### config.mk
export PLATFORM = ihp-sg13g2
export DESIGN_NAME = reg_bank_p4_loader
export DESIGN_NICKNAME = d
export VERILOG_FILES = /design/src/rtl/reg_bank_p4_pkg.sv /design/src/rtl/reg_bank_p4_loader_mask_scan.sv /design/src/rtl/reg_bank_p4_loader.sv
export SDC_FILE = /design/constraint.sdc
export NUM_CORES = 1
export LEC_CHECK = 0
export BUFFER_PORTS_ARGS = -buffer_cell sg13g2_buf_2
export CORE_MARGIN = 20
export CORE_UTILIZATION = 35
export CTS_CLUSTER_SIZE = 6
export DETAILED_ROUTE_END_ITERATION = 8
export MAX_ROUTING_LAYER = Metal4
export PLACE_DENSITY = 0.59
export SETUP_SLACK_MARGIN = 0.3
export SYNTH_ARGS = -nofsm -noshare
export SYNTH_HDL_FRONTEND = slang
export SYNTH_SLANG_ARGS = --single-unit
### constraint.sdc
create_clock -name clock -period 1.8 [get_ports clock]
set_input_delay 0.36 -clock clock [delete_from_list [all_inputs] [get_ports clock]]
set_output_delay 0.36 -clock clock [all_outputs]
set_load 0.005 [all_outputs]
### src/rtl/reg_bank_p4_pkg.sv
// Shared RegBankP4 definitions: opcodes, loader states, instruction layout
// and small field helpers used by the bank and its loader.
package reg_bank_p4_pkg;

  localparam int unsigned NUM_REGS = 4;
  localparam int unsigned REG_W    = 8;

  typedef enum logic [3:0] {
    OP_NOP = 4'h0,
    OP_LD0 = 4'h1,
    OP_LD1 = 4'h2,
    OP_LD2 = 4'h3,
    OP_LD3 = 4'h4
  } opcode_e;

  typedef enum logic [2:0] {
    ST_IDLE,
    ST_ISSUE,
    ST_SETTLE,
    ST_CHECK,
    ST_DONE
  } state_e;

  typedef struct packed {
    opcode_e          op;
    logic [REG_W-1:0] imm;
  } inst_t;

  localparam inst_t INST_NOP = '{op: OP_NOP, imm: 8'h00};

  function automatic opcode_e ld_opcode(input logic [1:0] idx);
    opcode_e op;
    case (idx)
      2'd0:    op = OP_LD0;
      2'd1:    op = OP_LD1;
      2'd2:    op = OP_LD2;
      default: op = OP_LD3;
    endcase
    return op;
  endfunction

  function automatic logic [REG_W-1:0] byte_of(input logic [NUM_REGS*REG_W-1:0] d,
                                               input logic [1:0] idx);
    logic [REG_W-1:0] b;
    case (idx)
      2'd0:    b = d[7:0];
      2'd1:    b = d[15:8];
      2'd2:    b = d[23:16];
      default: b = d[31:24];
    endcase
    return b;
  endfunction

  function automatic logic [NUM_REGS-1:0] idx_onehot(input logic [1:0] idx);
    return 4'b0001 << idx;
  endfunction

endpackage

### src/rtl/reg_bank_p4_loader_mask_scan.sv
// Lowest-set-bit finder over a 4-bit mask; also returns the mask with that
// bit cleared and whether it was the only bit set.
module reg_bank_p4_mask_scan
  import reg_bank_p4_pkg::*;
(
  input  logic [NUM_REGS-1:0] mask_i,
  output logic                found_o,
  output logic [1:0]          idx_o,
  output logic                last_o,
  output logic [NUM_REGS-1:0] rest_o
);

  always_comb begin
    found_o = 1'b1;
    idx_o   = 2'd0;
    casez (mask_i)
      4'b???1: idx_o = 2'd0;
      4'b??10: idx_o = 2'd1;
      4'b?100: idx_o = 2'd2;
      4'b1000: idx_o = 2'd3;
      default: found_o = 1'b0;
    endcase
  end

  assign rest_o = mask_i & ~idx_onehot(idx_o);
  assign last_o = found_o && (rest_o == '0);

endmodule

### src/rtl/reg_bank_p4_loader.sv
// Loads selected RegBankP4 registers from a 32-bit request, one LDk per
// cycle, then optionally reads the bank back and reports mismatches.
module reg_bank_p4_loader
  import reg_bank_p4_pkg::*;
#(
  parameter int unsigned SETTLE_CYCLES = 1,
  parameter bit          CHECK_EN      = 1'b1
) (
  input  logic        clock,
  input  logic        reset,
  input  logic [31:0] load_data,
  input  logic [3:0]  load_mask,
  input  logic        load_valid,
  output logic        load_ready,
  output logic [11:0] inst,
  output logic        inst_en,
  input  logic [7:0]  bank_out_0,
  input  logic [7:0]  bank_out_1,
  input  logic [7:0]  bank_out_2,
  input  logic [7:0]  bank_out_3,
  output logic        done,
  output logic [3:0]  err_mask
);

  localparam logic [3:0] SETTLE_LOAD = 4'(SETTLE_CYCLES - 1);

  state_e      state_q;
  logic [31:0] data_q;
  logic [3:0]  mask_q;
  logic [3:0]  pend_q;
  logic        last_q;
  logic [3:0]  cnt_q;
  inst_t       inst_q;
  logic        inst_en_q;
  logic        done_q;
  logic [3:0]  err_q;

  logic [3:0]  scan_mask, scan_rest;
  logic        scan_found, scan_last;
  logic [1:0]  scan_idx;
  logic [3:0]  chk_err;

  // One scanner serves both the first pick (from the request) and every
  // following pick (from the remaining mask), so ISSUE never idles on clear bits.
  assign scan_mask = (state_q == ST_IDLE) ? load_mask : pend_q;

  reg_bank_p4_mask_scan u_scan (
    .mask_i  (scan_mask),
    .found_o (scan_found),
    .idx_o   (scan_idx),
    .last_o  (scan_last),
    .rest_o  (scan_rest)
  );

  assign chk_err = mask_q & {bank_out_3 != data_q[31:24],
                             bank_out_2 != data_q[23:16],
                             bank_out_1 != data_q[15:8],
                             bank_out_0 != data_q[7:0]};

  always_ff @(posedge clock or posedge reset) begin
    if (reset) begin
      state_q   <= ST_IDLE;
      data_q    <= '0;
      mask_q    <= '0;
      pend_q    <= '0;
      last_q    <= 1'b0;
      cnt_q     <= '0;
      inst_q    <= INST_NOP;
      inst_en_q <= 1'b0;
      done_q    <= 1'b0;
      err_q     <= '0;
    end else begin
      inst_q    <= INST_NOP;
      inst_en_q <= 1'b0;
      done_q    <= 1'b0;
      err_q     <= '0;
      case (state_q)
        ST_IDLE: begin
          if (load_valid) begin
            data_q <= load_data;
            mask_q <= load_mask;
            if (scan_found) begin
              inst_q    <= '{op: ld_opcode(scan_idx), imm: byte_of(load_data, scan_idx)};
              inst_en_q <= 1'b1;
              pend_q    <= scan_rest;
              last_q    <= scan_last;
              state_q   <= ST_ISSUE;
            end else begin
              done_q  <= 1'b1;
              state_q <= ST_DONE;
            end
          end
        end
        ST_ISSUE: begin
          if (last_q) begin
            if (CHECK_EN) begin
              cnt_q   <= SETTLE_LOAD;
              state_q <= ST_SETTLE;
            end else begin
              done_q  <= 1'b1;
              state_q <= ST_DONE;
            end
          end else begin
            inst_q    <= '{op: ld_opcode(scan_idx), imm: byte_of(data_q, scan_idx)};
            inst_en_q <= 1'b1;
            pend_q    <= scan_rest;
            last_q    <= scan_last;
          end
        end
        ST_SETTLE: begin
          if (cnt_q == '0) state_q <= ST_CHECK;
          else             cnt_q   <= cnt_q - 4'd1;
        end
        ST_CHECK: begin
          err_q   <= chk_err;
          done_q  <= 1'b1;
          state_q <= ST_DONE;
        end
        ST_DONE: state_q <= ST_IDLE;
        default: state_q <= ST_IDLE;
      endcase
    end
  end

  assign load_ready = (state_q == ST_IDLE);
  assign inst       = inst_q;
  assign inst_en    = inst_en_q;
  assign done       = done_q;
  assign err_mask   = err_q;

endmodule
==> flow_metrics.py, run 1 <==
metrics = {
    "yosys": {
        "ys_seq_area_frac": 0.492,
        "yosysUniqueCellTypes": 34,
        "synth_nets": 409,
        "syn_area_um2": 6370,
        "synth_seq_cells": 64,
        "yosysWarnings": 1,
        "syn_inst": 338,
        "yosys.area_share.simple": 0.177,
        "syn_avg_cell_area_um2": 18.9,
        "synth-compound-area-share": 0.103,
        "ys.flop_type": "dfrbpq_1",
        "synth_comb_area_leader": "simple AND/OR/NAND/NOR gates",
        "synth-xor-area-share": 0.0752,
        "synth.area.mux_share": 0.0997,
    },
    "sta": {
        "final_max_slew_viol_count": 0,
        "period_share": 0.762,
        "drv_fanout": 1,
        "skew_ns": 0.00363,
        "relSlewSlack": 0.827,
        "period_needed_ns": 1.37,
        "setup_viol": 0,
        "rsz0062_at_grt": "false",
        "timing.fmax_ghz": 0.729,
        "hold_viol": 0,
        "tightest_slew_ns": 0.435,
        "tns_ns": 0,
    },
    "cts": {
        "cts_tree": "done",
        "cts.path.max_buffers": 2,
        "cts_setup_buffers": 0,
        "clkSlewWorstSetupHoldPaths_ns": 0.03,
        "cts_sinks": 64,
        "ctsResizeCount": 0,
        "ctsHoldBuffers": 0,
        "cts_buffers": 17,
        "clock_latency_ns": 0.34,
        "cts_root_buf": "buf_4",
        "htreeDepth": 4,
    },
    "route": {
        "dr.pass1.iters": 4,
        "vias": 2879,
        "wl_metal4_um": 152,
        "viasPerCell": 6.31,
        "wl_metal3_mm": 6.52,
        "antenna_left": 0,
        "drc": 0,
        "wl_metal2_mm": 7.39,
        "drtIter0Drc": 126,
        "drt_wl_total_mm": 14.1,
        "drt-wirelength-per-cell_um": 30.8,
    },
    "die": {
        "die_width_um": 175,
        "die_area_um2": 30600,
        "nWellTaps": 0,
        "fp-row-count": 34,
        "die_h_um": 175,
        "start_util": 0.369,
        "core_region_area_um2": 17300,
        "io_pins": 90,
    },
    "critical_path": {
        "arrival_ns": 1.59,
        "end_kind": "flip-flop",
        "required_ns": 2.02,
        "critical_path_class": "reg2reg",
        "critPathLaunchType": "flip-flop",
        "crit_path_max_fanout": 8,
    },
    "placed_design": {
        "io_buffer_count": 88,
        "place_congestion": 0.656,
        "dp_hpwl_mm": 11.5,
    },
    "layout": {
        "most-common-layout-cells": "buf_2, dfrbpq_1, mux2_1, xor2_1, a22oi_1",
        "final_nets": 529,
        "areaGrowthSynthToFinish_pct": 19.1,
        "diodes": 0,
        "drive_gt1_frac": 0.263,
        "multi_input_area_um2": 2900,
        "final_common_cell": "buf_2",
        "fillers": 1041,
        "final-seq-area_um2": 3140,
    },
    "min_path": {
        "hold_path.class": "in2reg",
    },
    "pwr": {
        "power_density_nw_per_um2": 776,
        "peakVddDrop_mv": 14.7,
        "report.power.total_w": 0.00589,
        "leakage_nw": 650,
    },
    "global_routing": {
        "antenna_found_initial": 0,
        "grt_pass1_wl_mm": 21.6,
        "grt_max_degree": 17,
        "first_global_vias": 3140,
        "grt-ovfl-total": 0,
        "grt_util_all_layers": 0.0888,
    },
    "outcome": {
        "status": "complete, but fails checks",
        "violations": "max-fanout violations",
    },
    "job": {
        "max-cap-violations": 0,
    },
}
-- sequential cells by signal, summed over array words and instances (netlist names) --
| signal | cells |
|---|---|
| data_q | 32 |
| inst | 11 |
| cnt_q | 4 |
| err_mask | 4 |
| mask_q | 4 |
| pend_q | 3 |
| state_q | 3 |
| done | 1 |
| inst_en | 1 |
| last_q | 1 |
-- metrics by stage --
stage | worst slack, ns | util | instance area, µm² | hold slack, ns | std cells
2_1_floorplan | 0.542 | - | 6370 | 0.249 | 338
3_3_place_gp | 0.276 | 0.417 | 7200 | 0.274 | 439
3_5_place_dp | 0.259 | 0.417 | 7200 | 0.278 | 439
4_1_cts | 0.427 | 0.439 | 7590 | 0.215 | 456
5_1_grt | 0.321 | 0.439 | 7590 | 0.205 | 456
6_report | 0.428 | 0.439 | 7590 | 0.224 | 456
-- critical path: stages, from the launching register on --
cell and delay [ns]:
dfrbpq_1 0.23, or3_1 0.26, inv_4 0.08, nor2_1 0.06, a22oi_1 0.30, nor2_1 0.11
or4_1 0.21
-- layout make-up --
class	instances	area share
Inverter	9	0.00741
Clock buffer	17	0.0516
Multi-Input combinational cell	245	0.382
Tie cell	1	0.000956
Sequential cell	64	0.413
Timing Repair Buffer	120	0.145
-- logic make-up after synthesis --
group           count (synthesis)
compound gates                 64
xor+xnor                       33
buf+inv                        28
flops                          64
mux                            35
other cells                     1
simple gates                  113
-- cell usage after synthesis (9+ instances only) --
master    count  area, µm²
a21oi_1      12        109
a22oi_1      27        293
dfrbpq_1     64       3140
mux2_1       35        635
nand2_1      10       72.6
nand3_1       9       81.6
nor2_1       26        189
nor2b_1      12        109
nor4_1       12        131
o21ai_1      18        163
or4_1         9        131
xor2_1       33        479
-- worst paths after layout --
check	cells after the start	slack (ns)	from	to
worst max-delay path	6	0.43	state_q[0]$_DFFE_PP0P_	inst[5]$_DFF_PP0_
worst min-delay path	2	0.22	load_data[23]	data_q[23]$_DFFE_PP0P_
worst max register to register	6	0.43	state_q[0]$_DFFE_PP0P_	inst[5]$_DFF_PP0_
worst min register to register	2	0.28	mask_q[1]$_DFFE_PP0P_	err_mask[1]$_DFF_PP0_
max in group asynchronous	4	1.02	reset	pend_q[1]$_DFFE_PP0P_
min in group asynchronous	2	0.29	reset	cnt_q[3]$_DFFE_PP0P_
-- power breakdown --
group / switching, W / total [W] / internal (W)
Combinational: 0.000844 / 0.00180 / 0.000953
Sequential: 0.000313 / 0.00304 / 0.00273
Clock: 0.000384 / 0.00105 / 0.000669
Total: 0.00154 / 0.00589 / 0.00435
-- layer usage --
metal | track usage | part of all wire
Metal3 | 0.105 | 0.46
Metal2 | 0.157 | 0.53
Metal4 | 0 | 0.011
Metal5 | - | 0
No activity file was read; power rests on OpenSTA's default activity.
==> run 2: changes to the inputs <==
Clock period 1.8 ns to 1.4 ns, I/O delays scaled along.
==> run 2 against run 1 <==
Against the previous run: the run still ends with max-fanout violations unresolved; sequential power rose by 29%; core utilization rose by 3.2 points; wire length rose by 3.5%; setup slack got worse by 0.18 ns; clock-buffer cell count rose by 15; total power rose by 37%; largest cell class unchanged; clock skew rose by 0.00094 ns.
==> flow_metrics.py, run 2 (synthesized netlist as in run 1, its figures left out) <==
metrics = {
    "layout": {
        "most-common-layout-cells": "buf_2, dfrbpq_1, buf_1, mux2_1, xor2_1",
        "drive_gt1_frac": 0.321,
        "diodes": 0,
        "final_common_cell": "buf_2",
        "max_flop_register": "data_q",
        "largest_reg_flops": 32,
        "areaGrowthSynthToFinish_pct": 27.7,
        "final_nets": 562,
    },
    "die": {
        "fp-row-count": 34,
        "die_area_um2": 30600,
        "start_util": 0.369,
        "die_width_um": 175,
        "nWellTaps": 0,
        "core_region_area_um2": 17300,
        "io_pins": 90,
        "die_h_um": 175,
    },
    "sta": {
        "tightest_slew_ns": 0.329,
        "drv_fanout": 1,
        "period_needed_ns": 1.15,
        "fin_ws_ns": 0.248,
        "hold_slack_ns": 0.153,
        "setup_viol": 0,
        "tns_ns": 0,
        "skew_ns": 0.00457,
        "period_share": 0.823,
        "rsz0062_at_grt": "true",
        "final_max_slew_viol_count": 0,
        "hold_viol": 0,
        "timing.fmax_ghz": 0.868,
        "relSlewSlack": 0.869,
    },
    "cts": {
        "ctsHoldBuffers": 0,
        "cts_buffers": 17,
        "clkSlewWorstSetupHoldPaths_ns": 0.03,
        "cts_sinks": 64,
        "htreeDepth": 4,
        "cts.path.max_buffers": 2,
        "cts_tree": "done",
        "cts_root_buf": "buf_4",
        "clock_latency_ns": 0.33,
    },
    "route": {
        "drt_wl_total_mm": 14.5,
        "vias": 3077,
        "drt-wirelength-per-cell_um": 28.9,
        "drtIter0Drc": 139,
        "dr.pass1.iters": 7,
        "drc": 0,
        "antenna_left": 0,
        "viasPerCell": 6.11,
    },
    "global_routing": {
        "grt_pass1_wl_mm": 21.8,
        "grt_util_all_layers": 0.0884,
        "antenna_found_initial": 0,
        "first_global_vias": 3272,
        "grt-ovfl-total": 0,
        "grt_max_degree": 17,
    },
    "critical_path": {
        "critPathLaunchType": "flip-flop",
        "timing.rr.start": "state_q[0]$_DFFE_PP0P_",
        "required_ns": 1.12,
        "cp-startpoint": "state_q[0]$_DFFE_PP0P_",
        "end_kind": "output pin",
        "arrival_ns": 0.87,
        "crit_path_max_fanout": 5,
        "critical_path_class": "reg2out",
    },
    "placed_design": {
        "place_congestion": 0.667,
        "dp_slack_ns": 0.0930,
        "dp_hpwl_mm": 11.6,
        "io_buffer_count": 88,
    },
    "outcome": {
        "status": "complete, but fails checks",
        "violations": "max-fanout violations",
    },
    "pwr": {
        "peakVddDrop_mv": 13.9,
        "leakage_nw": 621,
        "report.power.total_w": 0.00809,
        "power_density_nw_per_um2": 994,
    },
    "min_path": {
        "hold_path.class": "in2reg",
        "min_from": "load_data[8]",
    },
    "job": {
        "max-cap-violations": 0,
    },
}
run 2: path summary, 6_finish.rpt:
path	endpoint	slack, ns	cells past startpoint
min in group asynchronous	cnt_q[0]$_DFFE_PP0P_	0.21	2
worst max register to register	inst[3]$_DFF_PP0_	0.26	7
worst min register to register	mask_q[3]$_DFFE_PP0P_	0.29	2
max in group asynchronous	data_q[6]$_DFFE_PP0P_	0.80	4
worst max-delay path	load_ready	0.25	3
worst min-delay path	data_q[8]$_DFFE_PP0P_	0.15	2
run 2: layer usage:
layer / track usage / vias to the layer above / wire, µm
Metal2: 0.155 / 1405 / 7560
Metal5: - / - / 0
Metal3: 0.105 / 87 / 6600
Metal4: 0 / 0 / 384
Metal1: - / 1585 / -
run 2: power breakdown:
part           switching [W]  internal, W
clock network       0.000525     0.000979
logic                0.00116      0.00151
registers           0.000403      0.00351
total                0.00209      0.00600
run 2: cell type report:
class | count | area (µm²)
clock buffer | 32 | 501
fill | 1028 | 9140
inverter | 9 | 56.2
multi-input combinational | 245 | 2960
sequential | 64 | 3140
tie | 1 | 7.26
timing repair buffer | 153 | 1470
run 2: critical path, cell delays in order, from the launching register on:
cell and delay (ns):
dfrbpq_2 0.20, or3_2 0.22, inv_4 0.05, buf_8 0.07
run 2: repair_timing:
item                                    4_1_cts  5_1_grt
endpoints found under the setup margin       38       27
resized for setup                            14       17
pin swaps                                     7       12
setup buffers                                13        7
run 2: through the flow:
| step | instance area, µm² | std cells | util |
|---|---|---|---|
| finish | 8140 | 504 | 0.471 |
| global route | 8140 | 504 | 0.471 |
| CTS | 7980 | 497 | 0.462 |
| detailed placement | 7310 | 452 | 0.423 |
| global placement | 7310 | 452 | 0.423 |
| floorplan | 6450 | 338 | - |
==> run 3: changes to the inputs <==
Settings changed: PLACE_DENSITY 0.59 to 0.61.
Clock period 1.4 ns to 1.05 ns, I/O delays scaled along.
==> run 3 against run 2 <==
Against the previous run: the flow finishes with violations (max-fanout violations, negative setup slack); first-iteration DRC count increased by 35%; total power increased by 51%; global-route usage increased by 0.83 points; clock-buffer cell count unchanged; worst hold slack got worse by 0.080 ns; sequential power increased by 34%; critical path depth increased by 1; combinational power increased by 86%; core utilization increased by 7.0 points; clock power increased by 36%; sequential share of layout area decreased by 4.9 points; largest power group unchanged.
==> flow_metrics.py, run 3 (synthesized netlist as in run 1, its figures left out) <==
metrics = {
    "critical_path": {
        "required_ns": 0.84,
        "timing.rr.start": "state_q[1]$_DFFE_PP0P_",
        "arrival_ns": 0.92,
        "crit_path_max_fanout": 5,
        "reg2reg_depth": 8,
        "r2r_slack_ns": -0.06,
        "critical_path_class": "reg2out",
        "cp_slowest_cell": "or3_1",
        "reg2reg_to": "inst[5]$_DFF_PP0_",
        "end_kind": "output pin",
        "crit_chain": "or3_1, inv_4, buf_1, buf_2",
        "max_stage_delay_ns": 0.21,
        "critPathLaunchType": "flip-flop",
    },
    "die": {
        "io_pins": 90,
        "die_area_um2": 30600,
        "fp-row-count": 34,
        "die_h_um": 175,
        "die_width_um": 175,
        "core_region_area_um2": 17300,
        "start_util": 0.369,
        "nWellTaps": 0,
    },
    "layout": {
        "areaGrowthSynthToFinish_pct": 46.7,
        "final_cell_area_um2": 9350,
        "max_flop_register": "data_q",
        "final_common_cell": "buf_2",
        "final_nets": 622,
        "fillers": 945,
        "largest_reg_flops": 32,
        "diodes": 0,
        "drive_gt1_frac": 0.388,
        "postLayoutCoreUtil": 0.541,
        "most-common-layout-cells": "buf_2, buf_1, dfrbpq_1, buf_8, mux2_1",
    },
    "cts": {
        "cts.path.max_buffers": 2,
        "clkSlewWorstSetupHoldPaths_ns": 0.03,
        "htreeDepth": 4,
        "cts_tree": "done",
        "ctsHoldBuffers": 0,
        "clock_latency_ns": 0.34,
        "cts_buffers": 17,
        "cts_sinks": 64,
        "cts_root_buf": "buf_4",
    },
    "sta": {
        "relSlewSlack": 0.883,
        "period_share": 1.07,
        "hold_viol": 0,
        "skew_ns": 0.00579,
        "fin_ws_ns": -0.0775,
        "hold_slack_ns": 0.0730,
        "setup_viol": 31,
        "final_max_slew_viol_count": 0,
        "timing.fmax_ghz": 0.887,
        "rsz0062_at_grt": "true",
        "period_needed_ns": 1.13,
        "tightest_slew_ns": 0.292,
        "drv_fanout": 1,
    },
    "min_path": {
        "worstHoldEndpoint": "data_q[11]$_DFFE_PP0P_",
        "hold_path.class": "in2reg",
        "whs_path_depth": 2,
        "min_from": "load_data[11]",
    },
    "placed_design": {
        "dp_hpwl_mm": 12.2,
        "dp_slack_ns": -0.159,
        "io_buffer_count": 88,
        "dpl_cell_area_um2": 7960,
        "place_congestion": 0.675,
    },
    "pwr": {
        "pwr-share-comb": 0.407,
        "p_sw_w": 0.00318,
        "switching_share": 0.260,
        "internal_power_w": 0.00905,
        "p_seq_frac": 0.427,
        "leakage_nw": 577,
        "power_density_nw_per_um2": 1310,
        "peakVddDrop_mv": 11.2,
        "clockPowerShare": 0.167,
    },
    "route": {
        "viasPerCell": 5.73,
        "antenna_left": 0,
        "drtIter0Drc": 187,
        "drc": 0,
        "wl_metal2_mm": 8.18,
        "top_layer": "Metal4",
        "drt_wl_total_mm": 15.7,
        "wl_metal4_um": 363,
        "vias": 3232,
        "drt-wirelength-per-cell_um": 27.8,
        "dr.pass1.iters": 6,
        "wl_metal3_mm": 7.11,
    },
    "global_routing": {
        "grt_util_all_layers": 0.0967,
        "grt_max_degree": 17,
        "first_global_vias": 3422,
        "antenna_found_initial": 0,
        "grt_pass1_wl_mm": 23.6,
        "grt-ovfl-total": 0,
    },
    "outcome": {
        "status": "complete, but fails checks",
        "violations": "max-fanout violations, negative setup slack",
    },
    "job": {
        "max-cap-violations": 0,
    },
}
-- run 3: worst max-delay path by stage --
stage                           start               endpoint  slack [ns]
6_report       state_q[0]$_DFFE_PP0P_             load_ready       -0.08
5_1_grt        state_q[0]$_DFFE_PP0P_             load_ready       -0.15
4_1_cts        state_q[0]$_DFFE_PP0P_             load_ready       -0.09
3_5_place_dp             load_mask[3]      inst[0]$_DFF_PP0_       -0.16
3_3_place_gp             load_mask[3]      inst[1]$_DFF_PP0_       -0.11
2_1_floorplan  state_q[2]$_DFFE_PP0P_  pend_q[1]$_DFFE_PP0P_       -0.09
-- run 3: routing by layer --
metal,vias to the layer above,global-route usage
Metal1,1710,-
Metal2,1450,0.174
Metal3,72,0.112
Metal4,0,0.000294
Metal5,-,-
-- run 3: worst max-delay path: cells and delay by family, from the launching register on --
| kind | cells | cell delay [ns] |
|---|---|---|
| AND/OR/NAND/NOR | 1 | 0.21 |
| buffers and inverters | 3 | 0.19 |
| flip-flops | 1 | 0.20 |
-- run 3: power by group through the flow --
| stage | Combinational, W | Clock (W) | Sequential (W) |
|---|---|---|---|
| after floorplan | 0.00256 | 0 | 0.00507 |
| after global placement | 0.00373 | 0 | 0.00525 |
| after detailed placement | 0.00380 | 0 | 0.00524 |
| after CTS | 0.00457 | 0.00207 | 0.00523 |
| after global routing | 0.00534 | 0.00220 | 0.00532 |
| final | 0.00497 | 0.00204 | 0.00522 |
-- run 3: layout make-up --
type,instances,area (µm²),area share
flip-flops and latches,64,3150,0.337
multi-input cells,245,3060,0.328
repair buffers,213,2550,0.273
clock buffers,32,501,0.0536
inverters,9,76.2,0.00815
tie cells,1,7.26,0.000776
-- run 3: per-stage QoR --
stage | TNS (ns) | power [W] | cells
5_1_grt | -3.32 | 0.0129 | 564
4_1_cts | -0.525 | 0.0119 | 558
6_report | -0.897 | 0.0122 | 564
2_1_floorplan | -0.924 | 0.00762 | 338
3_5_place_dp | -3.03 | 0.00904 | 496
3_3_place_gp | -2.52 | 0.00898 | 496
-- run 3: timing repair --
item | CTS | global route
resized for setup | 53 | 33
setup buffers | 30 | 6
hold endpoints to repair | 0 | 0
endpoints found under the setup margin | 82 | 82
pin swaps | 36 | 16
